Note: the PDK is modified. The flow below ran on IHP SG13G2 with a modified .lib file, in which the cells' delays, pin capacitances and power were randomly rescaled. The results are therefore not those of the original IHP SG13G2. The other PDK files (.lef, .gds, wire RC) are unchanged.

--- src/rtl/otn_pkg.sv ---
// Shared OTN framing definitions: FAS bytes, CRC-8 constants, receiver state
// encodings and the CRC-8 byte update.
package otn_pkg;

   localparam logic [7:0] FAS_0    = 8'hF6;
   localparam logic [7:0] FAS_1    = 8'hF6;
   localparam logic [7:0] FAS_2    = 8'h28;
   localparam logic [7:0] CRC_POLY = 8'h07;
   localparam logic [7:0] CRC_INIT = 8'h00;

   typedef enum logic [2:0] {
      StHunt,
      StPyld,
      StCrcb,
      StCheck,
      StDrain,
      StAck
   } rx_state_e;

   typedef enum logic [1:0] {
      RxIdle,
      RxStart,
      RxData,
      RxStop
   } byte_rx_state_e;

   // MSB-first, no reflection, no final XOR.
   function automatic logic [7:0] crc8_update(input logic [7:0] crc, input logic [7:0] data);
      logic [7:0] c;
      c = crc ^ data;
      for (int i = 0; i < 8; i++) begin
         c = c[7] ? ((c << 1) ^ CRC_POLY) : (c << 1);
      end
      return c;
   endfunction

endpackage

--- src/rtl/line_receiver_if.sv ---
// Payload byte stream from the line receiver to the client FIFO (valid/ready).
interface line_receiver_if;

   logic [7:0] pyld_data;
   logic       pyld_data_valid;
   logic       pyld_data_ready;

   modport master (
      output pyld_data,
      output pyld_data_valid,
      input  pyld_data_ready
   );

   modport slave (
      input  pyld_data,
      input  pyld_data_valid,
      output pyld_data_ready
   );

endinterface

--- src/rtl/line_byte_rx.sv ---
// 8N1 byte receiver: 2-FF synchroniser, mid-bit sampling, glitch-rejecting start bit.
// o_framing_err is only meaningful alongside o_strobe.
module line_byte_rx
   import otn_pkg::*;
#(
   parameter int unsigned CLKS_PER_BIT = 16
) (
   input  logic       i_clk,
   input  logic       i_rst,
   input  logic       i_rx,
   output logic [7:0] o_byte,
   output logic       o_strobe,
   output logic       o_framing_err
);

   localparam int unsigned CNT_W = $clog2(CLKS_PER_BIT);
   localparam logic [CNT_W-1:0] HALF_M1 = CNT_W'(CLKS_PER_BIT / 2 - 1);
   localparam logic [CNT_W-1:0] FULL_M1 = CNT_W'(CLKS_PER_BIT - 1);

   logic           meta_q, sync_q, prev_q;
   byte_rx_state_e state_q, state_d;
   logic [CNT_W-1:0] cnt_q, cnt_d;
   logic [2:0]     bit_q, bit_d;
   logic [7:0]     shift_q, shift_d;
   logic [7:0]     byte_q, byte_d;
   logic           strobe_q, strobe_d;
   logic           ferr_q, ferr_d;

   always_ff @(posedge i_clk or posedge i_rst) begin
      if (i_rst) begin
         meta_q   <= 1'b1;
         sync_q   <= 1'b1;
         prev_q   <= 1'b1;
         state_q  <= RxIdle;
         cnt_q    <= '0;
         bit_q    <= '0;
         shift_q  <= '0;
         byte_q   <= '0;
         strobe_q <= 1'b0;
         ferr_q   <= 1'b0;
      end else begin
         meta_q   <= i_rx;
         sync_q   <= meta_q;
         prev_q   <= sync_q;
         state_q  <= state_d;
         cnt_q    <= cnt_d;
         bit_q    <= bit_d;
         shift_q  <= shift_d;
         byte_q   <= byte_d;
         strobe_q <= strobe_d;
         ferr_q   <= ferr_d;
      end
   end

   always_comb begin
      state_d  = state_q;
      cnt_d    = cnt_q + 1'b1;
      bit_d    = bit_q;
      shift_d  = shift_q;
      byte_d   = byte_q;
      strobe_d = 1'b0;
      ferr_d   = 1'b0;
      case (state_q)
         RxIdle: begin
            cnt_d = '0;
            if (prev_q && !sync_q) state_d = RxStart;
         end
         RxStart: begin
            // A start bit that is high again at mid-bit was a glitch.
            if (cnt_q == HALF_M1) begin
               cnt_d   = '0;
               bit_d   = '0;
               state_d = sync_q ? RxIdle : RxData;
            end
         end
         RxData: begin
            if (cnt_q == FULL_M1) begin
               cnt_d   = '0;
               shift_d = {sync_q, shift_q[7:1]};
               bit_d   = bit_q + 1'b1;
               if (bit_q == 3'd7) state_d = RxStop;
            end
         end
         RxStop: begin
            if (cnt_q == FULL_M1) begin
               cnt_d    = '0;
               byte_d   = shift_q;
               strobe_d = 1'b1;
               ferr_d   = !sync_q;
               state_d  = RxIdle;
            end
         end
         default: state_d = RxIdle;
      endcase
   end

   assign o_byte        = byte_q;
   assign o_strobe      = strobe_q;
   assign o_framing_err = ferr_q;

endmodule

--- src/rtl/line_receiver.sv ---
// OTN line receiver: FAS hunt, one-frame payload buffer with CRC-8 check,
// valid/ready delivery to the client and an ACK pulse back to the sender.
module line_receiver
   import otn_pkg::*;
#(
   parameter int unsigned CLKS_PER_BIT = 16,
   parameter int unsigned PYLD_LEN     = 64,
   parameter int unsigned ACK_CYCLES   = 32,
   parameter int unsigned GAP_TIMEOUT  = 4096
) (
   input  logic                   i_clk,
   input  logic                   i_rst,
   input  logic                   i_otn_rx_data,
   output logic                   o_otn_tx_ack,
   input  logic                   i_arq_en,
   line_receiver_if.master        pyld,
   output logic [7:0]             o_crc_val,
   output logic                   o_crc_err,
   output logic [7:0]             o_frame_cnt
);

   localparam int unsigned PTR_W = $clog2(PYLD_LEN);
   localparam int unsigned GAP_W = $clog2(GAP_TIMEOUT + 1);
   localparam int unsigned ACK_W = $clog2(ACK_CYCLES + 1);
   localparam logic [PTR_W-1:0] LAST_PTR = PTR_W'(PYLD_LEN - 1);
   localparam logic [GAP_W-1:0] GAP_LAST = GAP_W'(GAP_TIMEOUT - 1);
   localparam logic [ACK_W-1:0] ACK_LAST = ACK_W'(ACK_CYCLES - 1);

   logic [7:0] rx_byte;
   logic       rx_strobe, rx_ferr;

   rx_state_e        state_q, state_d;
   logic [15:0]      fas_q, fas_d;
   logic [PTR_W-1:0] wr_q, wr_d, rd_q, rd_d;
   logic [7:0]       crc_q, crc_d, rx_crc_q, rx_crc_d;
   logic             frm_err_q, frm_err_d;
   logic [7:0]       crc_val_q, crc_val_d;
   logic             crc_err_q, crc_err_d;
   logic [7:0]       frame_cnt_q, frame_cnt_d;
   logic [GAP_W-1:0] gap_q, gap_d;
   logic [ACK_W-1:0] ack_cnt_q, ack_cnt_d;
   logic             buf_we, frame_good;
   logic [7:0]       buf_mem [PYLD_LEN];

   line_byte_rx #(
      .CLKS_PER_BIT(CLKS_PER_BIT)
   ) u_byte_rx (
      .i_clk        (i_clk),
      .i_rst        (i_rst),
      .i_rx         (i_otn_rx_data),
      .o_byte       (rx_byte),
      .o_strobe     (rx_strobe),
      .o_framing_err(rx_ferr)
   );

   always_ff @(posedge i_clk or posedge i_rst) begin
      if (i_rst) begin
         state_q     <= StHunt;
         fas_q       <= '0;
         wr_q        <= '0;
         rd_q        <= '0;
         crc_q       <= CRC_INIT;
         rx_crc_q    <= '0;
         frm_err_q   <= 1'b0;
         crc_val_q   <= '0;
         crc_err_q   <= 1'b0;
         frame_cnt_q <= '0;
         gap_q       <= '0;
         ack_cnt_q   <= '0;
      end else begin
         state_q     <= state_d;
         fas_q       <= fas_d;
         wr_q        <= wr_d;
         rd_q        <= rd_d;
         crc_q       <= crc_d;
         rx_crc_q    <= rx_crc_d;
         frm_err_q   <= frm_err_d;
         crc_val_q   <= crc_val_d;
         crc_err_q   <= crc_err_d;
         frame_cnt_q <= frame_cnt_d;
         gap_q       <= gap_d;
         ack_cnt_q   <= ack_cnt_d;
      end
   end

   always_ff @(posedge i_clk) begin
      if (buf_we) buf_mem[wr_q] <= rx_byte;
   end

   assign frame_good = (rx_crc_q == crc_q) && !frm_err_q;

   always_comb begin
      state_d     = state_q;
      fas_d       = fas_q;
      wr_d        = wr_q;
      rd_d        = rd_q;
      crc_d       = crc_q;
      rx_crc_d    = rx_crc_q;
      frm_err_d   = frm_err_q;
      crc_val_d   = crc_val_q;
      crc_err_d   = crc_err_q;
      frame_cnt_d = frame_cnt_q;
      gap_d       = '0;
      ack_cnt_d   = ack_cnt_q;
      buf_we      = 1'b0;
      case (state_q)
         StHunt: begin
            if (rx_strobe) begin
               if (rx_ferr) begin
                  fas_d = '0;
               end else if ({fas_q, rx_byte} == {FAS_0, FAS_1, FAS_2}) begin
                  fas_d     = '0;
                  wr_d      = '0;
                  crc_d     = CRC_INIT;
                  frm_err_d = 1'b0;
                  state_d   = StPyld;
               end else begin
                  fas_d = {fas_q[7:0], rx_byte};
               end
            end
         end
         StPyld: begin
            if (rx_strobe) begin
               buf_we    = 1'b1;
               crc_d     = crc8_update(crc_q, rx_byte);
               frm_err_d = frm_err_q | rx_ferr;
               wr_d      = wr_q + 1'b1;
               if (wr_q == LAST_PTR) state_d = StCrcb;
            end else begin
               gap_d = gap_q + 1'b1;
               if (gap_q == GAP_LAST) state_d = StHunt;
            end
         end
         StCrcb: begin
            if (rx_strobe) begin
               rx_crc_d  = rx_byte;
               frm_err_d = frm_err_q | rx_ferr;
               crc_val_d = crc_q;
               state_d   = StCheck;
            end else begin
               gap_d = gap_q + 1'b1;
               if (gap_q == GAP_LAST) state_d = StHunt;
            end
         end
         StCheck: begin
            // Without ARQ a bad frame is still delivered, just flagged.
            if (frame_good || !i_arq_en) begin
               crc_err_d = !frame_good;
               rd_d      = '0;
               state_d   = StDrain;
            end else begin
               crc_err_d = 1'b1;
               state_d   = StHunt;
            end
         end
         StDrain: begin
            if (pyld.pyld_data_ready) begin
               if (rd_q == LAST_PTR) begin
                  frame_cnt_d = frame_cnt_q + 8'd1;
                  ack_cnt_d   = '0;
                  state_d     = i_arq_en ? StAck : StHunt;
               end else begin
                  rd_d = rd_q + 1'b1;
               end
            end
         end
         StAck: begin
            ack_cnt_d = ack_cnt_q + 1'b1;
            if (ack_cnt_q == ACK_LAST) state_d = StHunt;
         end
         default: state_d = StHunt;
      endcase
   end

   // Decoded straight from the state register so reset drops them without a clock.
   assign o_otn_tx_ack         = (state_q == StAck);
   assign pyld.pyld_data_valid = (state_q == StDrain);
   assign pyld.pyld_data       = (state_q == StDrain) ? buf_mem[rd_q] : 8'h00;
   assign o_crc_val            = crc_val_q;
   assign o_crc_err            = crc_err_q;
   assign o_frame_cnt          = frame_cnt_q;

endmodule

--- src/flat_wrapper.sv ---
// flat-port wrapper written by rule: the top's interface ports become plain ports
module line_receiver_flat import otn_pkg::*;
#(
   parameter int unsigned CLKS_PER_BIT = 16,
   parameter int unsigned PYLD_LEN     = 64,
   parameter int unsigned ACK_CYCLES   = 32,
   parameter int unsigned GAP_TIMEOUT  = 4096
)
  (i_clk, i_rst, i_otn_rx_data, o_otn_tx_ack, i_arq_en, o_crc_val, o_crc_err, o_frame_cnt, pyld_pyld_data, pyld_pyld_data_valid, pyld_pyld_data_ready);
  line_receiver_if pyld_i ();
  input  logic i_clk;
  input  logic i_rst;
  input  logic i_otn_rx_data;
  output logic o_otn_tx_ack;
  input  logic i_arq_en;
  output logic [7:0] o_crc_val;
  output logic o_crc_err;
  output logic [7:0] o_frame_cnt;
  output wire logic [$bits(pyld_i.pyld_data)-1:0] pyld_pyld_data;
  output wire logic [$bits(pyld_i.pyld_data_valid)-1:0] pyld_pyld_data_valid;
  input wire logic [$bits(pyld_i.pyld_data_ready)-1:0] pyld_pyld_data_ready;
  assign pyld_pyld_data = pyld_i.pyld_data;
  assign pyld_pyld_data_valid = pyld_i.pyld_data_valid;
  assign pyld_i.pyld_data_ready = pyld_pyld_data_ready;
  line_receiver #(.CLKS_PER_BIT(CLKS_PER_BIT), .PYLD_LEN(PYLD_LEN), .ACK_CYCLES(ACK_CYCLES), .GAP_TIMEOUT(GAP_TIMEOUT)) u_core (.i_clk(i_clk), .i_rst(i_rst), .i_otn_rx_data(i_otn_rx_data), .o_otn_tx_ack(o_otn_tx_ack), .i_arq_en(i_arq_en), .pyld(pyld_i), .o_crc_val(o_crc_val), .o_crc_err(o_crc_err), .o_frame_cnt(o_frame_cnt));
endmodule
--- config.mk ---
export PLATFORM = ihp-sg13g2
export DESIGN_NAME = line_receiver_flat
export DESIGN_NICKNAME = d
export VERILOG_FILES = /design/src/rtl/otn_pkg.sv /design/src/rtl/line_receiver_if.sv /design/src/rtl/line_byte_rx.sv /design/src/rtl/line_receiver.sv /design/src/flat_wrapper.sv
export SDC_FILE = /design/constraint.sdc
export NUM_CORES = 1
export LEC_CHECK = 0
export BUFFER_PORTS_ARGS = -buffer_cell sg13g2_buf_2
export CORE_MARGIN = 22
export CORE_UTILIZATION = 56
export CTS_BUF_LIST = sg13g2_buf_16
export DETAILED_ROUTE_END_ITERATION = 10
export GPL_TIMING_DRIVEN = 0
export HOLD_SLACK_MARGIN = 0.02
export LIB_FILES = /design/modified/sg13g2_stdcell_typ_1p20V_25C.lib
export PLACE_DENSITY_LB_ADDON = 0.25
export SLEW_MARGIN = 20
export SYNTH_ARGS = -nofsm -noshare
export SYNTH_HDL_FRONTEND = slang
export SYNTH_HIERARCHICAL = 1
export SYNTH_SLANG_ARGS = --single-unit
export TNS_END_PERCENT = 10
--- constraint.sdc ---
create_clock -name i_clk -period 1.26 [get_ports i_clk]
set_input_delay 0.063 -clock i_clk [delete_from_list [all_inputs] [get_ports i_clk]]
set_output_delay 0.063 -clock i_clk [all_outputs]
set_load 0.005 [all_outputs]
--- ihp-sg13g2_excerpts/config.mk ---
# From ihp-sg13g2/config.mk (excerpt)
# A value set with ?= is a default, which the design's own settings replace.
export DONT_USE_CELLS += \
sg13g2_lgcp_1 \
sg13g2_sighold \
sg13g2_slgcp_1 \
sg13g2_dfrbp_2
export IO_PLACER_V ?= Metal2
export IO_PLACER_H ?= Metal3
export MIN_ROUTING_LAYER    ?= Metal2
export MAX_ROUTING_LAYER    ?= Metal5
--- ihp-sg13g2_excerpts/tech.lef ---
# From ihp-sg13g2/lef/sg13g2_tech.lef (excerpt)
LAYER Metal2
  TYPE ROUTING ;
  DIRECTION VERTICAL ;
  PITCH 0.48 ;
  WIDTH 0.20 ;
END Metal2
LAYER Metal3
  TYPE ROUTING ;
  DIRECTION HORIZONTAL ;
  PITCH 0.42 ;
  WIDTH 0.20 ;
END Metal3
LAYER Metal4
  TYPE ROUTING ;
  DIRECTION VERTICAL ;
  PITCH 0.48 ;
  WIDTH 0.20 ;
END Metal4
LAYER Metal5
  TYPE ROUTING ;
  DIRECTION HORIZONTAL ;
  PITCH 0.42 ;
  WIDTH 0.20 ;
END Metal5
# From ihp-sg13g2/lef/sg13g2_stdcell.lef (excerpt)
SITE CoreSite
  CLASS CORE ;
  SIZE 0.48 BY 3.78 ;
END CoreSite
--- ihp-sg13g2_excerpts/setRC.tcl ---
# From ihp-sg13g2/setRC.tcl (excerpt)
# kohm/um and pF/um, for estimates until the routed wires are extracted.
set_layer_rc -layer Metal2 -resistance 2.53519E-03 -capacitance 1.69121E-04
set_layer_rc -layer Metal3 -resistance 1.54329E-03 -capacitance 1.82832E-04
set_layer_rc -layer Metal4 -resistance 6.31424E-04 -capacitance 1.66454E-04
set_layer_rc -layer Metal5 -resistance 6.84051E-04 -capacitance 8.57431E-05
set_wire_rc -signal -resistance 2.07259E-03 -capacitance 1.73072E-04
set_wire_rc -clock -resistance 2.48603E-03 -capacitance 1.44812E-04
--- ihp-sg13g2_excerpts/modified/cells.lib ---
/* modified .lib: these are not the original PDK's values */
/* An excerpt, not the whole library; the values are the modified ones that the flow read. Cells:
   for some kinds of gate, the type with the most instances after synthesis of run 1. Some cells of
   the worst setup path after layout of run 1 are included. Delay tables are given for some arcs of
   that path, cut to the rows and columns near its slews and loads. Where several tables fit an
   arc's edges, the slowest sets its delay; tables that set no delay on this path are left out. The
   other tables are samples, cut to their first index points. Everything else is left out. */
/* /design/modified/sg13g2_stdcell_typ_1p20V_25C.lib (modified) */
library (sg13g2_stdcell_typ_1p20V_25C) {
  delay_model : table_lookup;
  capacitive_load_unit (1,pf);
  leakage_power_unit : "1pW";
  time_unit : "1ns";
  voltage_unit : "1V";
  nom_voltage : 1.2;
  power_lut_template (POWER_7x7ds1) {
    variable_1 : input_transition_time;
    variable_2 : total_output_net_capacitance;
  }
  lu_table_template (TIMING_DELAY_7x7ds1) {
    variable_1 : input_net_transition;
    variable_2 : total_output_net_capacitance;
  }
  power_lut_template (passive_POWER_7x1ds1) {
    variable_1 : input_transition_time;
  }
  cell (sg13g2_a21oi_1) {
    area : 9.072;
    cell_leakage_power : 239.257;
    pin (Y) {
      direction : "output";
      function : "!((A1*A2)+B1)";
      max_capacitance : 0.3;
    }
    pin (A1) {
      direction : "input";
      capacitance : 0.0022303;
    }
    pin (A2) {
      direction : "input";
      capacitance : 0.00225662;
    }
    pin (B1) {
      direction : "input";
      capacitance : 0.00212993;
    }
  }
  cell (sg13g2_a221oi_1) {
    area : 14.5152;
    pin (Y) {
      direction : "output";
      function : "!((A1*A2)+(B1*B2)+C1)";
      max_capacitance : 0.3;
      timing () {
        related_pin : "B1";
        timing_sense : negative_unate;
        timing_type : combinational;
        when : "(A1 * !A2 * B2 * !C1)";
        cell_rise (TIMING_DELAY_7x7ds1) {
          index_1 ("0.0186, 0.0966");
          index_2 ("0.0234, 0.039, 0.0648");
          values ( \
            "0.388064, 0.568261, 0.865838", \
            "0.426995, 0.607974, 0.90636" \
          );
        }
      }
    }
    pin (A1) {
      direction : "input";
      capacitance : 0.00219525;
    }
    pin (A2) {
      direction : "input";
      capacitance : 0.00222183;
    }
    pin (B1) {
      direction : "input";
      capacitance : 0.00216415;
    }
    pin (B2) {
      direction : "input";
      capacitance : 0.00223524;
    }
    pin (C1) {
      direction : "input";
      capacitance : 0.00211337;
    }
  }
  cell (sg13g2_and2_1) {
    area : 9.072;
    cell_leakage_power : 360.538;
    pin (X) {
      direction : "output";
      function : "(A*B)";
      max_capacitance : 0.3;
      timing () {
        related_pin : "A";
        timing_sense : positive_unate;
        timing_type : combinational;
        cell_rise (TIMING_DELAY_7x7ds1) {
          index_1 ("0.0186, 0.0966, 0.174");
          index_2 ("0.001, 0.0234, 0.039");
          values ( \
            "0.0709383, 0.144538, 0.1913", \
            "0.105381, 0.180022, 0.226703", \
            "0.127984, 0.203509, 0.250431" \
          );
        }
      }
    }
    pin (A) {
      direction : "input";
      capacitance : 0.00205947;
    }
    pin (B) {
      direction : "input";
      capacitance : 0.00205426;
    }
  }
  cell (sg13g2_buf_1) {
    area : 7.2576;
    cell_leakage_power : 154.444;
    pin (X) {
      direction : "output";
      function : "A";
      max_capacitance : 0.3;
      internal_power () {
        related_pin : "A";
        rise_power (POWER_7x7ds1) {
          index_1 ("0.0186, 0.0966");
          index_2 ("0.001, 0.0234, 0.039");
          values ( \
            "0.00817162, 0.00875792, 0.00874286", \
            "0.00778356, 0.00826413, 0.00837395" \
          );
        }
      }
    }
    pin (A) {
      direction : "input";
      capacitance : 0.00212759;
    }
  }
  cell (sg13g2_buf_2) {
    area : 9.072;
    pin (X) {
      direction : "output";
      function : "A";
      max_capacitance : 0.6;
      timing () {
        related_pin : "A";
        timing_sense : positive_unate;
        timing_type : combinational;
        cell_rise (TIMING_DELAY_7x7ds1) {
          index_1 ("0.0966, 0.174, 0.3294, 0.6408, 1.263");
          index_2 ("0.001, 0.0468");
          values ( \
            "0.100989, 0.177901", \
            "0.127152, 0.205663", \
            "0.165015, 0.248094", \
            "0.217012, 0.310769", \
            "0.287377, 0.397939" \
          );
        }
      }
    }
    pin (A) {
      direction : "input";
      capacitance : 0.0024621;
    }
  }
  cell (sg13g2_buf_8) {
    area : 23.5872;
    pin (X) {
      direction : "output";
      function : "A";
      max_capacitance : 2.4;
      timing () {
        related_pin : "A";
        timing_sense : positive_unate;
        timing_type : combinational;
        cell_rise (TIMING_DELAY_7x7ds1) {
          index_1 ("0.0186, 0.0966");
          index_2 ("0.001, 0.1872, 0.312");
          values ( \
            "0.06034, 0.139008, 0.186384", \
            "0.101173, 0.181111, 0.228326" \
          );
        }
      }
    }
    pin (A) {
      direction : "input";
      capacitance : 0.00805183;
    }
  }
  cell (sg13g2_dfrbpq_1) {
    area : 48.9888;
    cell_leakage_power : 944.455;
    pin (Q) {
      direction : "output";
      function : "IQ";
      max_capacitance : 0.3;
      timing () {
        related_pin : "CLK";
        timing_sense : non_unate;
        timing_type : rising_edge;
        cell_rise (TIMING_DELAY_7x7ds1) {
          index_1 ("0.0186, 0.0966, 0.174");
          index_2 ("0.039, 0.0648");
          values ( \
            "0.264872, 0.336742", \
            "0.303134, 0.374646", \
            "0.328671, 0.400172" \
          );
        }
      }
    }
    pin (CLK) {
      direction : "input";
      capacitance : 0.00188338;
      internal_power () {
        rise_power (passive_POWER_7x1ds1) {
          index_1 ("0.0186, 0.0966");
          values ( \
            "0.0165702, 0.0159907" \
          );
        }
      }
    }
    pin (D) {
      direction : "input";
      capacitance : 0.000965342;
    }
    pin (RESET_B) {
      direction : "input";
      capacitance : 0.00345893;
    }
    ff (IQ,IQN) {
      clear : "RESET_B'";
      clocked_on : "CLK";
      next_state : "D";
    }
  }
  cell (sg13g2_inv_1) {
    area : 5.4432;
    cell_leakage_power : 161.288;
    pin (Y) {
      direction : "output";
      function : "!(A)";
      max_capacitance : 0.3;
      timing () {
        related_pin : "A";
        timing_sense : negative_unate;
        timing_type : combinational;
        cell_rise (TIMING_DELAY_7x7ds1) {
          index_1 ("0.0186, 0.0966, 0.174");
          index_2 ("0.001, 0.0234, 0.039");
          values ( \
            "0.0162461, 0.0670686, 0.101228", \
            "0.0314684, 0.100629, 0.13615", \
            "0.0390728, 0.127214, 0.166877" \
          );
        }
      }
    }
    pin (A) {
      direction : "input";
      capacitance : 0.00249468;
    }
  }
  cell (sg13g2_mux2_1) {
    area : 18.144;
    cell_leakage_power : 463.117;
    pin (X) {
      direction : "output";
      function : "(!S*A0)+(S*A1)";
      max_capacitance : 0.3;
      timing () {
        related_pin : "A0";
        timing_sense : positive_unate;
        timing_type : combinational;
        cell_rise (TIMING_DELAY_7x7ds1) {
          index_1 ("0.0186, 0.0966, 0.174");
          index_2 ("0.001, 0.0234, 0.039");
          values ( \
            "0.0637652, 0.120764, 0.156591", \
            "0.0924288, 0.149696, 0.185601", \
            "0.111934, 0.169922, 0.205943" \
          );
        }
      }
      internal_power () {
        related_pin : "S";
        rise_power (POWER_7x7ds1) {
          index_1 ("0.0186, 0.0966");
          index_2 ("0.001, 0.0234");
          values ( \
            "0.0115275, 0.0120109", \
            "0.0114115, 0.0118703" \
          );
        }
      }
    }
    pin (A0) {
      direction : "input";
      capacitance : 0.00261372;
    }
    pin (A1) {
      direction : "input";
      capacitance : 0.00271153;
    }
    pin (S) {
      direction : "input";
      capacitance : 0.00474729;
    }
  }
  cell (sg13g2_nand2_1) {
    area : 7.2576;
    cell_leakage_power : 140.555;
    pin (Y) {
      direction : "output";
      function : "!(A*B)";
      max_capacitance : 0.3;
    }
    pin (A) {
      direction : "input";
      capacitance : 0.00288593;
    }
    pin (B) {
      direction : "input";
      capacitance : 0.00297812;
    }
  }
  cell (sg13g2_nand3_1) {
    area : 9.072;
    pin (Y) {
      direction : "output";
      function : "!(A*B*C)";
      max_capacitance : 0.3;
      timing () {
        related_pin : "C";
        timing_sense : negative_unate;
        timing_type : combinational;
        cell_fall (TIMING_DELAY_7x7ds1) {
          index_1 ("0.0186, 0.0966");
          index_2 ("0.001, 0.0234, 0.039");
          values ( \
            "0.051436, 0.173262, 0.256899", \
            "0.0746036, 0.201387, 0.285472" \
          );
        }
      }
    }
    pin (A) {
      direction : "input";
      capacitance : 0.00287977;
    }
    pin (B) {
      direction : "input";
      capacitance : 0.00300949;
    }
    pin (C) {
      direction : "input";
      capacitance : 0.00297917;
    }
  }
  cell (sg13g2_nor2_1) {
    area : 7.2576;
    cell_leakage_power : 218.918;
    pin (Y) {
      direction : "output";
      function : "!(A+B)";
      max_capacitance : 0.3;
      timing () {
        related_pin : "A";
        timing_sense : negative_unate;
        timing_type : combinational;
        cell_rise (TIMING_DELAY_7x7ds1) {
          index_1 ("0.0186, 0.0966");
          index_2 ("0.001, 0.0234, 0.039");
          values ( \
            "0.0453037, 0.18675, 0.283712", \
            "0.0708594, 0.220363, 0.317651" \
          );
        }
      }
    }
    pin (A) {
      direction : "input";
      capacitance : 0.00301027;
    }
    pin (B) {
      direction : "input";
      capacitance : 0.00288987;
    }
  }
  cell (sg13g2_o21ai_1) {
    area : 9.072;
    cell_leakage_power : 160.833;
    pin (Y) {
      direction : "output";
      function : "!((A1+A2)*B1)";
      max_capacitance : 0.3;
      timing () {
        related_pin : "A1";
        timing_sense : negative_unate;
        timing_type : combinational;
        cell_rise (TIMING_DELAY_7x7ds1) {
          index_1 ("0.0186, 0.0966");
          index_2 ("0.001, 0.0234");
          values ( \
            "0.0634994, 0.212446", \
            "0.0905809, 0.24323" \
          );
        }
      }
    }
    pin (A1) {
      direction : "input";
      capacitance : 0.00340527;
    }
    pin (A2) {
      direction : "input";
      capacitance : 0.00337401;
    }
    pin (B1) {
      direction : "input";
      capacitance : 0.00324173;
    }
  }
  cell (sg13g2_or2_1) {
    area : 9.072;
    cell_leakage_power : 211.407;
    pin (X) {
      direction : "output";
      function : "(A+B)";
      max_capacitance : 0.3;
      timing () {
        related_pin : "A";
        timing_sense : positive_unate;
        timing_type : combinational;
        cell_rise (TIMING_DELAY_7x7ds1) {
          index_1 ("0.0186, 0.0966");
          index_2 ("0.001, 0.0234");
          values ( \
            "0.049039, 0.106437", \
            "0.0813714, 0.139224" \
          );
        }
      }
    }
    pin (A) {
      direction : "input";
      capacitance : 0.00202437;
    }
    pin (B) {
      direction : "input";
      capacitance : 0.00188364;
    }
  }
  cell (sg13g2_tiehi) {
    area : 7.2576;
    cell_leakage_power : 75.4859;
    pin (L_HI) {
      direction : "output";
      function : "1";
    }
  }
  cell (sg13g2_xnor2_1) {
    area : 14.5152;
    cell_leakage_power : 385.639;
    pin (Y) {
      direction : "output";
      function : "!(A^B)";
      max_capacitance : 0.3;
      timing () {
        related_pin : "A";
        timing_sense : non_unate;
        timing_type : combinational;
        cell_rise (TIMING_DELAY_7x7ds1) {
          index_1 ("0.0186, 0.0966, 0.174");
          index_2 ("0.001, 0.0234, 0.039");
          values ( \
            "0.0429729, 0.147268, 0.218314", \
            "0.0647309, 0.172681, 0.244014", \
            "0.0782473, 0.19463, 0.26658" \
          );
        }
      }
    }
    pin (A) {
      direction : "input";
      capacitance : 0.00427256;
    }
    pin (B) {
      direction : "input";
      capacitance : 0.00386712;
    }
  }
}
(results with the modified .lib)
### Word level (Yosys, flattened, before mapping)

Memories as Yosys holds them, arrays and structs flattened.
Index checks and enable logic that the tools add are counted.

| storage, ports and cells | value |
|---|---|
| bits in registers | 114 |
| bits in writable memories | 512 |
| bits of input ports | 5 |
| logic and storage cells | 171 |
| memories | 1 |

Memory list:

| name | depth | bits a word | read ports | clocked after memory_dff | write ports | line | RTL |
|---|---|---|---|---|---|---|---|
| u_core.buf_mem | 64 | 8 | 1 | 0 | 1 | line_receiver.sv:43 | `logic [7:0] buf_mem [PYLD_LEN];` |

| operators by class | value |
|---|---|
| $add $sub $neg | 7 |
| equality and inequality tests | 33 |
| muxes and demuxes | 70 |
| bitwise operators | 10 |
| reductions and logical operators | 28 |

Operators with widths:

| kind | number |
|---|---|
| $mux W3 | 22 |
| $mux W6 | 9 |
| $mux W8 | 5 |
| $pmux W6 S2 | 3 |
| $mux W16 | 2 |
| $mux W13 | 2 |
| $eq A24 B24 Y1 const B | 1 |
| $not A3 Y3 | 8 |
| $add A6 B1 Y6 const B | 3 |
| $ne A2 B2 Y1 const B | 9 |
| $pmux W3 S6 | 1 |
| $pmux W8 S2 | 1 |
| $reduce_and A5 Y1 | 3 |
| $add A13 B1 Y13 const B | 1 |
| $eq A13 B12 Y1 const B | 1 |
| $mux W1 | 13 |
| $eq A6 B6 Y1 const B | 2 |
| $mux W2 | 6 |
| $ne A2 B1 Y1 const B | 6 |
| $pmux W4 S3 | 1 |
| $reduce_bool A2 Y1 | 5 |
| $eq A3 B3 Y1 const B | 3 |
| $reduce_and A3 Y1 | 3 |
| $add A8 B1 Y8 const B | 1 |
| other kinds (26) | 37 |

### Depth between registers and ports, before layout

Gate-level depths: netlist of run 1.

| depth | value |
|---|---|
| depth in word-level cells | 19 |
| gate-level depth with buffers | 10 |

### Modules after synthesis

The synthesis of run 1 kept the hierarchy.

By module, submodules not included:

| module | times used | cells an instance | area each (um2) |
|---|---|---|---|
| line_receiver | 1 | 2041 | 51486.8 |
| line_byte_rx | 1 | 93 | 2264.3 |

### Least setup slack after synthesis of run 1

OpenSTA, ideal clock, no wires.

| timing path | value |
|---|---|
| path type | reg2out |
| start point | reg u_core.rd_q[0] |
| end point | out pyld_pyld_data[3] |
| arrival time | 1.252 ns |
| required time | 1.197 ns |
| path slack | -0.055 ns |
| cell stages (with the launch flop) | 9 |
| cells stage by stage | dfrbpq_1 buf_4 buf_4 buf_2 mux4_1 a221oi_1 a21oi_1 o21ai_1 o21ai_1 |

| between the ends | value |
|---|---|
| longest elaborated chain between the ends | 2 |

RTL lines:

| element | line | RTL |
|---|---|---|
| start, declared | line_receiver.sv:34 | `logic [PTR_W-1:0] wr_q, wr_d, rd_q, rd_d;` |
| start signal, assigned | line_receiver.sv:74 | `rd_q <= rd_d;` |
| $mem_v2 Z64 W8 | n/a |  |
| $mux W8 | line_receiver.sv:178 | `assign pyld.pyld_data = (state_q == StDrain) ? buf_mem[rd_q] : 8'h00;` |
| end, declared | flat_wrapper.sv:19 | `output wire logic [$bits(pyld_i.pyld_data)-1:0] pyld_pyld_data;` |

Every way passes these cells.

### Worst setup path in the final report of run 1

| timing path | value |
|---|---|
| start point | reg u_core.rd_q[3] |
| end point | out pyld_pyld_data[0] |

Same word-level chain as after synthesis.

### Cells and area after synthesis of run 1, for the excerpt's cell types

Instances and area:

| library cell | number | area (um2) |
|---|---|---|
| dfrbpq_1 | 626 | 30667.0 |
| mux2_1 | 549 | 9961.1 |
| buf_1 | 121 | 878.2 |
| buf_2 | 99 | 898.1 |
| nor2_1 | 94 | 682.2 |
| nand2_1 | 81 | 587.9 |
| o21ai_1 | 56 | 508.0 |
| xnor2_1 | 44 | 638.7 |
| a21oi_1 | 37 | 335.7 |
| nand3_1 | 32 | 290.3 |
| inv_1 | 32 | 174.2 |
| and2_1 | 20 | 181.4 |
| or2_1 | 8 | 72.6 |
| a221oi_1 | 7 | 101.6 |
| buf_8 | 3 | 70.8 |
| tiehi | 1 | 7.3 |
| types not in the excerpt (18) | 324 | 7696.2 |
| all cells | 2134 | 53751.1 |

### Worst setup path after layout of run 1, arc by arc

Loads are pin plus wire capacitance. Wire resistance can move a delay away from a plain table lookup.

| start of the path | value |
|---|---|
| path type | reg2out |
| launch clock arrival | 0.3562 ns |

Arcs:

| library cell | timing arc | transitions | wire delay to the input (ns) | input slew (ns) | load capacitance (pF) | cell delay (ns) | arrival at the output (ns) |
|---|---|---|---|---|---|---|---|
| dfrbpq_1 | CLK->Q | rise->rise | 0.0000 | 0.0277 | 0.0417 | 0.2765 | 0.6327 |
| buf_2 | A->X | rise->rise | 0.0005 | 0.1740 | 0.0361 | 0.1870 | 0.8202 |
| buf_4 | A->X | rise->rise | 0.0002 | 0.0921 | 0.0806 | 0.1878 | 1.0083 |
| buf_2 | A->X | rise->rise | 0.0020 | 0.1039 | 0.0377 | 0.1644 | 1.1747 |
| buf_8 | A->X | rise->rise | 0.0007 | 0.0938 | 0.0790 | 0.1321 | 1.3075 |
| nand3_1 | C->Y | rise->fall | 0.0014 | 0.0574 | 0.0083 | 0.1036 | 1.4125 |
| a221oi_1 | B1->Y | fall->rise | 0.0001 | 0.0836 | 0.0257 | 0.4462 | 1.8588 |
| buf_2 | A->X | rise->rise | 0.0011 | 0.4880 | 0.0077 | 0.2045 | 2.0644 |

| at the end point | value |
|---|---|
| arrival time | 2.0645 ns |
| required time | 1.1970 ns |
| path slack | -0.8675 ns |

(results with the modified .lib)
==> impl_metrics.env, run 1 <==
export IMPL_outcome="complete, but fails checks"
export IMPL_violations="fanout limit, setup timing"
export IMPL_die_area_um2=125000
export IMPL_grt_pass1_vias=20400
export IMPL_layout_nets=2991
export IMPL_wire_per_inst_um=43.0
export IMPL_antenna_cells=0
export IMPL_gr_usage_all_layers=0.129
export IMPL_crit_buf_inv=5
export IMPL_drc=0
export IMPL_stdcell_area_um2=67400
export IMPL_cts_made_buffers=96
export IMPL_fp_dieW_um=354
export IMPL_rsz0062_at_grt="true"
export IMPL_period_needed_ns=2.13
export IMPL_final_antenna_net_count=0
export IMPL_dpl_hpwl_um=92800
export IMPL_critPathTopFamily="buffers and inverters"
export IMPL_grt_ovfl_total=0
export IMPL_io_pins=32
export IMPL_clockRootBuffer="buf_16"
export IMPL_drive_gt1_frac=0.159
export IMPL_arrival_ns=2.06
export IMPL_routabilityCongestion=0.495
export IMPL_fmax_mhz=470
export IMPL_hp_class="in -> async"
export IMPL_tap_cells=0
export IMPL_vias_per_cell=6.70
export IMPL_clk_latency_ns=0.38
export IMPL_setup_worst_path_class="reg -> out"
export IMPL_fillers=3601
export IMPL_drt_metal2_wl_um=62400
export IMPL_holdWs_ns=0.170
export IMPL_worst_slew_pin_slew_ns=0.488
export IMPL_drv_slew=0
export IMPL_grt_first_pass_wirelength_um=178000
export IMPL_clk_path_buf_depth=3
export IMPL_leakage_nw=3370
export IMPL_num_vias=20000
export IMPL_port_buffer_count=30
export IMPL_syn_to_final_growth_pct=25.3
export IMPL_powerDensity_nw_per_um2=1190
export IMPL_metal4_length_um=8500
export IMPL_coreArea_um2=94800
export IMPL_worstPathRequired_ns=1.20
export IMPL_firstDrtPassIters=7
export IMPL_endpoint_kind="primary output"
export IMPL_path_max_fanout=8
export IMPL_setup_viol=600
export IMPL_skew_ns=0.0228
export IMPL_top_layer="Metal5"
export IMPL_grt_max_degree=17
export IMPL_die_y_um=354
export IMPL_synth_area_per_cell_um2=25.2
export IMPL_synth_cell_type_count=34
export IMPL_antenna_found_initial=0
export IMPL_fin_crit_sh=1.69
export IMPL_rows=81
export IMPL_dpl_cell_area_um2=58800
export IMPL_htreeDepth=4
export IMPL_crit_path_top_delay_cell="a221oi_1"
export IMPL_cts_sinks=626
export IMPL_synth_cells=2134
export IMPL_routed_wl_um=128000
export IMPL_cts_tree="done"
export IMPL_slew_headroom=0.805
export IMPL_path_cells="buf_2 -> buf_4 -> buf_2 -> buf_8 -> nand3_1 -> a221oi_1 -> buf_2"
export IMPL_cts_clk_slew_worst_paths_ns=0.03
export IMPL_synth_flop_cell="dfrbpq_1"
export IMPL_route_metal3_wl_um=56100
export IMPL_setup_ws_ns=-0.868
export IMPL_vdd_drop_max_mv=27.2
export IMPL_crit_path_max_incr_delay_ns=0.45
export IMPL_start_util=0.567
export IMPL_yosys_register_bits=626
export IMPL_yosys_warnings=5
export IMPL_critPathLaunchType="flop"
export IMPL_synth_area_um2=53800
export IMPL_drtIter0Drc=1513
export IMPL_drv_fanout=1
export IMPL_maxCapViolations=0
export IMPL_crit_top_cell="buf_2"
export IMPL_yosysSeqAreaShare=0.571
export IMPL_hold_viol=0
## kinds of logic (layout without fill, tap and decap cells)
family,count (synthesis),count (layout),synth area share
AO/OA/AOI/OAI,116,116,0.0209
XOR/XNOR,55,55,0.0149
buffers and inverters,286,627,0.0460
flip-flops,626,626,0.571
multiplexers,703,703,0.292
other,1,512,0.000135
AND/OR/NAND/NOR,347,347,0.0555
## flip-flops by register name, indices dropped and copies added (netlist names), 6 cells and up
register                  count
u_core/crc_q                  8
u_core/wr_q                   6
u_core/ack_cnt_q              6
u_core/rx_crc_q               8
u_core/o_crc_val              8
u_core/u_byte_rx/shift_q      8
u_core/buf_mem              512
u_core/o_frame_cnt            8
u_core/u_byte_rx/o_byte       8
u_core/rd_q                   6
u_core/fas_q                 16
u_core/gap_q                 13
## path summary, 6_finish.rpt
check	cells past startpoint	slack (ns)	startpoint	to
worst max-delay path	7	-0.87	u_core/rd_q[3]	pyld_pyld_data[0]
min in group i_clk	0	0.19	u_core/u_byte_rx/meta_q	u_core/u_byte_rx/sync_q
worst min-delay path	3	0.17	i_rst	u_core/rx_crc_q[3]
worst min register to register	0	0.19	u_core/u_byte_rx/meta_q	u_core/u_byte_rx/sync_q
worst max register to register	12	-0.49	u_core/state_q[2]	u_core/buf_mem[50][4]
max in group asynchronous	6	0.29	i_rst	u_core/gap_q[1]
## metrics by stage
step | util | worst slack, ns | instances | total power, mW | setup TNS, ns
6_report | 0.711 | -0.868 | 2986 | 80.4 | -187.40
5_1_grt | 0.711 | -1.14 | 2986 | 81.4 | -248.68
4_1_cts | 0.703 | -0.904 | 2959 | 79.5 | -113.78
3_5_place_dp | 0.620 | -1.88 | 2814 | 54.4 | -281.12
3_3_place_gp | 0.609 | -0.933 | 2675 | 53.4 | -131.26
2_1_floorplan | - | -0.0316 | 2645 | 50.7 | -0.325
## synthesized netlist by cell type (all sizes together), types with 8 or more instances
master  instances  area share
o21ai          56      0.0095
inv            32      0.0032
nor2b          32      0.0054
xnor2          44       0.012
nand2          81       0.011
nand2b         20      0.0034
a21oi          37      0.0062
xor2           11      0.0030
nor2           96       0.013
or2             8      0.0014
dfrbpq        626        0.57
mux2          556        0.19
nand3          32      0.0054
a22oi          14      0.0028
mux4          147        0.10
nor3           15      0.0025
and2           20      0.0034
nand4          19      0.0038
buf           254       0.043
## routing by layer
metal / GRT usage / vias up
Metal4: 0.0100 / 51
Metal2: 0.304 / 9598
Metal5: 0.00351 / -
Metal1: - / 9477
Metal3: 0.209 / 873
## tightest hold or removal path, cell delays in order
cell and delay, ns:
buf_2 0.06, inv_1 0.09, buf_1 0.18
## placed cells by master, fill, tap and decap left out, types with 6 or more instances in the layout
cell / netlist / layout
nor2b_2: 0 / 8
nand2_1: 81 / 70
nand2_2: 0 / 11
nor3_1: 15 / 9
a21oi_1: 37 / 27
buf_4: 31 / 36
nor2b_1: 32 / 24
o21ai_1: 56 / 56
buf_16: 0 / 139
xor2_1: 11 / 11
nor3_2: 0 / 6
nand3_1: 32 / 32
buf_1: 121 / 219
tiehi: 1 / 512
nor2_2: 2 / 45
and2_1: 20 / 19
nand4_1: 19 / 19
buf_2: 99 / 88
a221oi_1: 7 / 7
nand2b_1: 20 / 20
mux2_1: 549 / 549
inv_1: 32 / 29
mux2_2: 7 / 7
xnor2_1: 44 / 44
a22oi_1: 14 / 14
mux4_1: 147 / 147
a21oi_2: 0 / 10
or2_1: 8 / 7
dfrbpq_1: 626 / 620
buf_8: 3 / 108
dfrbpq_2: 0 / 6
nor2_1: 94 / 51
## report_power, final
| group | total (mW) | switching [mW] | internal (mW) |
|---|---|---|---|
| Combinational | 18.0 | 5.77 | 12.2 |
| Sequential | 41.3 | 0.189 | 41.1 |
| Clock | 21.1 | 5.13 | 16.0 |
## timing repair
item / CTS / global route
endpoints found under the hold margin: 5 / 0
setup endpoints to repair: 607 / 608
hold buffers: 4 / 0
pin swaps: 43 / 26
gates resized for setup: 431 / 88
gates cloned: 0 / 0
setup buffers: 63 / 28
## cell type report
cell class	instances	area [µm²]	share of cell area
sequential	626	30700	0.455
clock inverter	1	10.9	0.000162
clock buffer	97	4400	0.0653
tie	512	3720	0.0552
timing repair buffer	257	3720	0.0552
inverter	32	194	0.00288
multi-input combinational	1221	20900	0.311
buffer	240	3710	0.0550
Power figures use the tool's default switching activity.
==> run 2, diff against run 1 <==
- CORE_UTILIZATION: 56 -> 28
- REMOVE_ABC_BUFFERS: default -> 1
(results with the modified .lib)
==> impl_metrics.env, run 2 (synthesized netlist as in run 1, its figures left out) <==
export IMPL_die_y_um=482
export IMPL_dpl_hpwl_um=84000
export IMPL_wire_per_inst_um=40.4
export IMPL_drt_metal2_wl_um=62600
export IMPL_outcome="complete, but fails checks"
export IMPL_multi_input_area_um2=21000
export IMPL_grt_pass1_vias=19300
export IMPL_tap_cells=0
export IMPL_firstDrtPassIters=5
export IMPL_worstPathRequired_ns=1.20
export IMPL_final_antenna_net_count=0
export IMPL_io_pins=32
export IMPL_dpl_cell_area_um2=57000
export IMPL_cts_sinks=626
export IMPL_fmax_mhz=487
export IMPL_clockRootBuffer="buf_16"
export IMPL_drtIter0Drc=869
export IMPL_die_area_um2=232000
export IMPL_final_cell_mix="dfrbpq_1 (608), mux2_1 (547), tiehi (512), buf_1 (155), mux4_1 (147)"
export IMPL_regMostFlops="u_core/buf_mem"
export IMPL_critPathLaunchType="flop"
export IMPL_routed_wl_um=114000
export IMPL_route_metal3_wl_um=50100
export IMPL_metal4_length_um=1640
export IMPL_clk_latency_ns=0.37
export IMPL_p_clk_frac=0.276
export IMPL_violations="fanout limit, setup timing"
export IMPL_arrival_ns=1.99
export IMPL_fp_dieW_um=482
export IMPL_maxCapViolations=0
export IMPL_cts_clk_slew_worst_paths_ns=0.03
export IMPL_p_comb_frac=0.182
export IMPL_antenna_cells=0
export IMPL_clk_path_buf_depth=3
export IMPL_fillers=11700
export IMPL_drc=0
export IMPL_regArea_um2=30700
export IMPL_drv_slew=0
export IMPL_leakage_nw=11100
export IMPL_htreeDepth=4
export IMPL_skew_ns=0.00768
export IMPL_gr_usage_all_layers=0.0634
export IMPL_setup_ws_ns=-0.793
export IMPL_cellInternalPower_mw=66.7
export IMPL_dp_slack_ns=-1.81
export IMPL_vias_per_cell=6.26
export IMPL_grt_ovfl_total=0
export IMPL_vdd_drop_max_mv=24.1
export IMPL_seqPwrFrac=0.541
export IMPL_fin_crit_sh=1.63
export IMPL_num_vias=17700
export IMPL_grt_max_degree=17
export IMPL_rsz0062_at_grt="true"
export IMPL_syn_to_final_growth_pct=20.2
export IMPL_drv_fanout=1
export IMPL_final_common_cell="dfrbpq_1"
export IMPL_cts_tree="done"
export IMPL_period_needed_ns=2.05
export IMPL_setup_tns_ns=-120.56
export IMPL_cts_made_buffers=96
export IMPL_slew_headroom=0.809
export IMPL_start_util=0.282
export IMPL_largest_register_ffs=512
export IMPL_hp_class="reg -> reg"
export IMPL_path_max_fanout=8
export IMPL_largestRegisters="u_core/buf_mem x512, u_core/fas_q x16, u_core/gap_q x13"
export IMPL_hold_viol=0
export IMPL_p_total_mw=76.6
export IMPL_coreArea_um2=190000
export IMPL_worst_slew_pin_slew_ns=0.479
export IMPL_setup_worst_path_class="reg -> out"
export IMPL_rows=115
export IMPL_layout_nets=2835
export IMPL_powerDensity_nw_per_um2=1190
export IMPL_grt_first_pass_wirelength_um=164000
export IMPL_port_buffer_count=31
export IMPL_drive_gt1_frac=0.146
export IMPL_antenna_found_initial=0
export IMPL_stdcell_area_um2=64600
export IMPL_endpoint_kind="primary output"
export IMPL_setup_viol=571
export IMPL_power_switching_mw=9.85
export IMPL_swShare=0.129
export IMPL_routabilityCongestion=0.453
[run 2: worst max-delay path, stage by stage (launching register included)]
cell	delay, ns
dfrbpq_2	0.19
buf_16	0.10
buf_16	0.09
buf_1	0.09
buf_8	0.09
buf_16	0.08
buf_16	0.09
mux4_1	0.16
nand2b_1	0.07
o21ai_1	0.06
nand3_1	0.06
nand2_2	0.06
a22oi_1	0.30
buf_2	0.19
[run 2: final timing paths]
check / slack [ns] / depth (start not counted) / startpoint / to
max: -0.79 / 13 / u_core/rd_q[0] / pyld_pyld_data[6]
min: 0.19 / 0 / u_core/u_byte_rx/meta_q / u_core/u_byte_rx/sync_q
max reg2reg: -0.39 / 10 / u_core/state_q[2] / u_core/buf_mem[44][4]
min reg2reg: 0.19 / 0 / u_core/u_byte_rx/meta_q / u_core/u_byte_rx/sync_q
max in group asynchronous: 0.07 / 7 / i_rst / u_core/ack_cnt_q[0]
min in group asynchronous: 0.49 / 4 / i_rst / u_core/u_byte_rx/sync_q
[run 2: timing repair]
action,CTS,global route
setup endpoints to repair,599,594
hold endpoints to repair,11,0
setup buffers,47,58
gates resized for setup,252,135
hold buffers,4,0
pin swaps,26,56
[run 2: through the flow]
step | hold WS [ns] | utilization | instances
2_1_floorplan | 0.109 | - | 2391
3_3_place_gp | 0.177 | 0.291 | 2422
3_5_place_dp | 0.172 | 0.299 | 2635
4_1_cts | 0.113 | 0.333 | 2776
5_1_grt | 0.105 | 0.339 | 2830
6_report | 0.190 | 0.339 | 2830
[run 2: layout make-up]
class | count | area share
sequential | 626 | 0.475
timing repair buffer | 341 | 0.0709
clock buffer | 97 | 0.0681
multi-input combinational | 1221 | 0.325
tie | 512 | 0.0575
clock inverter | 1 | 0.000169
inverter | 32 | 0.00275
[run 2: power groups by stage]
stage	Clock [mW]	Combinational, mW	Sequential [mW]
after floorplan	0	6.83	42.3
after global placement	0	6.53	42.5
after detailed placement	0	11.5	41.7
after CTS	21.3	13.4	41.4
after global routing	22.0	14.6	41.5
final	21.1	14.0	41.5
[run 2: per-layer routing]
layer | global-route usage | vias up | share of wire
Metal1 | - | 9149 | -
Metal2 | 0.156 | 8348 | 0.55
Metal3 | 0.103 | 227 | 0.44
Metal4 | 0.000234 | 0 | 0.014
Metal5 | 0 | - | 0
==> run 3, diff against run 2 <==
- CORE_UTILIZATION: 28 -> 45
(results with the modified .lib)
==> impl_metrics.env, run 3 (synthesized netlist as in run 1, its figures left out) <==
export IMPL_die_area_um2=152000
export IMPL_drv_fanout=1
export IMPL_regMostFlops="u_core/buf_mem"
export IMPL_final_cell_mix="dfrbpq_1 (612), mux2_1 (548), tiehi (512), mux4_1 (147), buf_1 (136)"
export IMPL_wire_per_inst_um=37.9
export IMPL_num_vias=17800
export IMPL_final_common_cell="dfrbpq_1"
export IMPL_fmax_mhz=471
export IMPL_violations="fanout limit, setup timing"
export IMPL_setup_tns_ns=-105.69
export IMPL_metal4_length_um=2930
export IMPL_top_layer="Metal5"
export IMPL_largestRegisters="u_core/buf_mem x512, u_core/fas_q x16, u_core/gap_q x13"
export IMPL_fin_crit_sh=1.68
export IMPL_slew_headroom=0.832
export IMPL_powerDensity_nw_per_um2=1180
export IMPL_layout_nets=2814
export IMPL_cts_clk_slew_worst_paths_ns=0.03
export IMPL_clockRootBuffer="buf_16"
export IMPL_p_total_mw=76.0
export IMPL_worstPathRequired_ns=1.20
export IMPL_arrival_ns=2.06
export IMPL_port_buffer_count=31
export IMPL_clk_path_buf_depth=3
export IMPL_tap_cells=0
export IMPL_dpl_hpwl_um=76500
export IMPL_cts_sinks=626
export IMPL_antenna_found_initial=2
export IMPL_vias_per_cell=6.34
export IMPL_crit_path_start="u_core/rd_q[0]"
export IMPL_grt_ovfl_total=0
export IMPL_route_metal3_wl_um=47000
export IMPL_maxCapViolations=0
export IMPL_syn_to_final_growth_pct=19.6
export IMPL_cts_tree="done"
export IMPL_outcome="complete, but fails checks"
export IMPL_dp_slack_ns=-1.59
export IMPL_coreArea_um2=119000
export IMPL_routed_wl_um=107000
export IMPL_hp_class="reg -> reg"
export IMPL_drt_metal2_wl_um=56600
export IMPL_die_y_um=390
export IMPL_hold_start="u_core/u_byte_rx/meta_q"
export IMPL_critPathLaunchType="flop"
export IMPL_worst_slew_pin_slew_ns=0.422
export IMPL_grt_pass1_vias=19100
export IMPL_fp_dieW_um=390
export IMPL_rsz0062_at_grt="true"
export IMPL_grt_first_pass_wirelength_um=155000
export IMPL_vdd_drop_max_mv=55.1
export IMPL_holdWs_ns=0.191
export IMPL_clk_latency_ns=0.37
export IMPL_gr_usage_all_layers=0.0896
export IMPL_reg2reg_from="u_core/rd_q[4]"
export IMPL_hold_viol=0
export IMPL_largest_register_ffs=512
export IMPL_setup_ws_ns=-0.861
export IMPL_routabilityCongestion=0.459
export IMPL_final_antenna_net_count=0
export IMPL_drc=0
export IMPL_drtIter0Drc=750
export IMPL_endpoint_kind="primary output"
export IMPL_leakage_nw=5410
export IMPL_start_util=0.453
export IMPL_rows=91
export IMPL_grt_max_degree=17
export IMPL_fillers=5833
export IMPL_skew_ns=0.0124
export IMPL_multi_input_area_um2=21000
export IMPL_htreeDepth=4
export IMPL_drv_slew=0
export IMPL_regArea_um2=30700
export IMPL_period_needed_ns=2.12
export IMPL_cts_made_buffers=96
export IMPL_firstDrtPassIters=4
export IMPL_setup_viol=568
export IMPL_io_pins=32
export IMPL_drive_gt1_frac=0.145
export IMPL_setup_worst_path_class="reg -> out"
export IMPL_path_max_fanout=8
[run 3: cell types whose count changed in the layout (fill, tap and decap cells not counted), sizes merged]
cell	before	now
antennanp	0	3
buf	434	413
[run 3: worst max-delay path, stage by stage (launching register included)]
cell and delay [ns]:
dfrbpq_2 0.28, buf_8 0.13, buf_16 0.08, buf_16 0.08, mux4_1 0.22, a221oi_1 0.30, nand3_1 0.13, nand2_1 0.07
or2_1 0.06, a22oi_1 0.19, buf_2 0.15
[run 3: area by class of cell]
type | instances | share of cell area
flip-flops and latches | 626 | 0.477
multi-input cells | 1221 | 0.327
clock buffers | 97 | 0.0684
repair buffers | 320 | 0.0665
tie cells | 512 | 0.0578
inverters | 32 | 0.00282
diodes | 3 | 0.000254
clock inverters | 1 | 0.000169
[run 3: worst paths after layout]
kind	slack, ns	endpoint	depth (start not counted)
worst max-delay path	-0.86	pyld_pyld_data[6]	10
worst min register to register	0.19	u_core/u_byte_rx/sync_q	0
worst min-delay path	0.19	u_core/u_byte_rx/sync_q	0
min in group asynchronous	0.48	u_core/u_byte_rx/shift_q[6]	4
worst max register to register	-0.42	u_core/o_frame_cnt[7]	8
max in group asynchronous	-0.07	u_core/gap_q[10]	7
[run 3: layer usage]
layer,vias up,track usage
Metal5,-,0
Metal4,2,0.00410
Metal2,8399,0.216
Metal3,318,0.145
Metal1,9119,-
[run 3: what timing repair did]
action | in CTS | in global routing
hold buffers | 4 | 0
setup buffers | 45 | 30
cloned | 0 | 0
pin swaps | 46 | 36
endpoints found under the hold margin | 11 | 0
gates resized for setup | 290 | 82
endpoints found under the setup margin | 598 | 632
[run 3: power by group]
group	switching, mW	total (mW)	internal, mW
combinational	4.15	13.5	9.30
clock	5.10	21.1	16.0
sequential	0.356	41.5	41.1
[run 3: metrics by stage]
stage               cells   util  instance area [µm²]
finish               2812  0.542                64300
floorplan            2391      -                55200
global placement     2422  0.467                55400
detailed placement   2638  0.480                57000
CTS                  2779  0.535                63500
global route         2809  0.542                64300
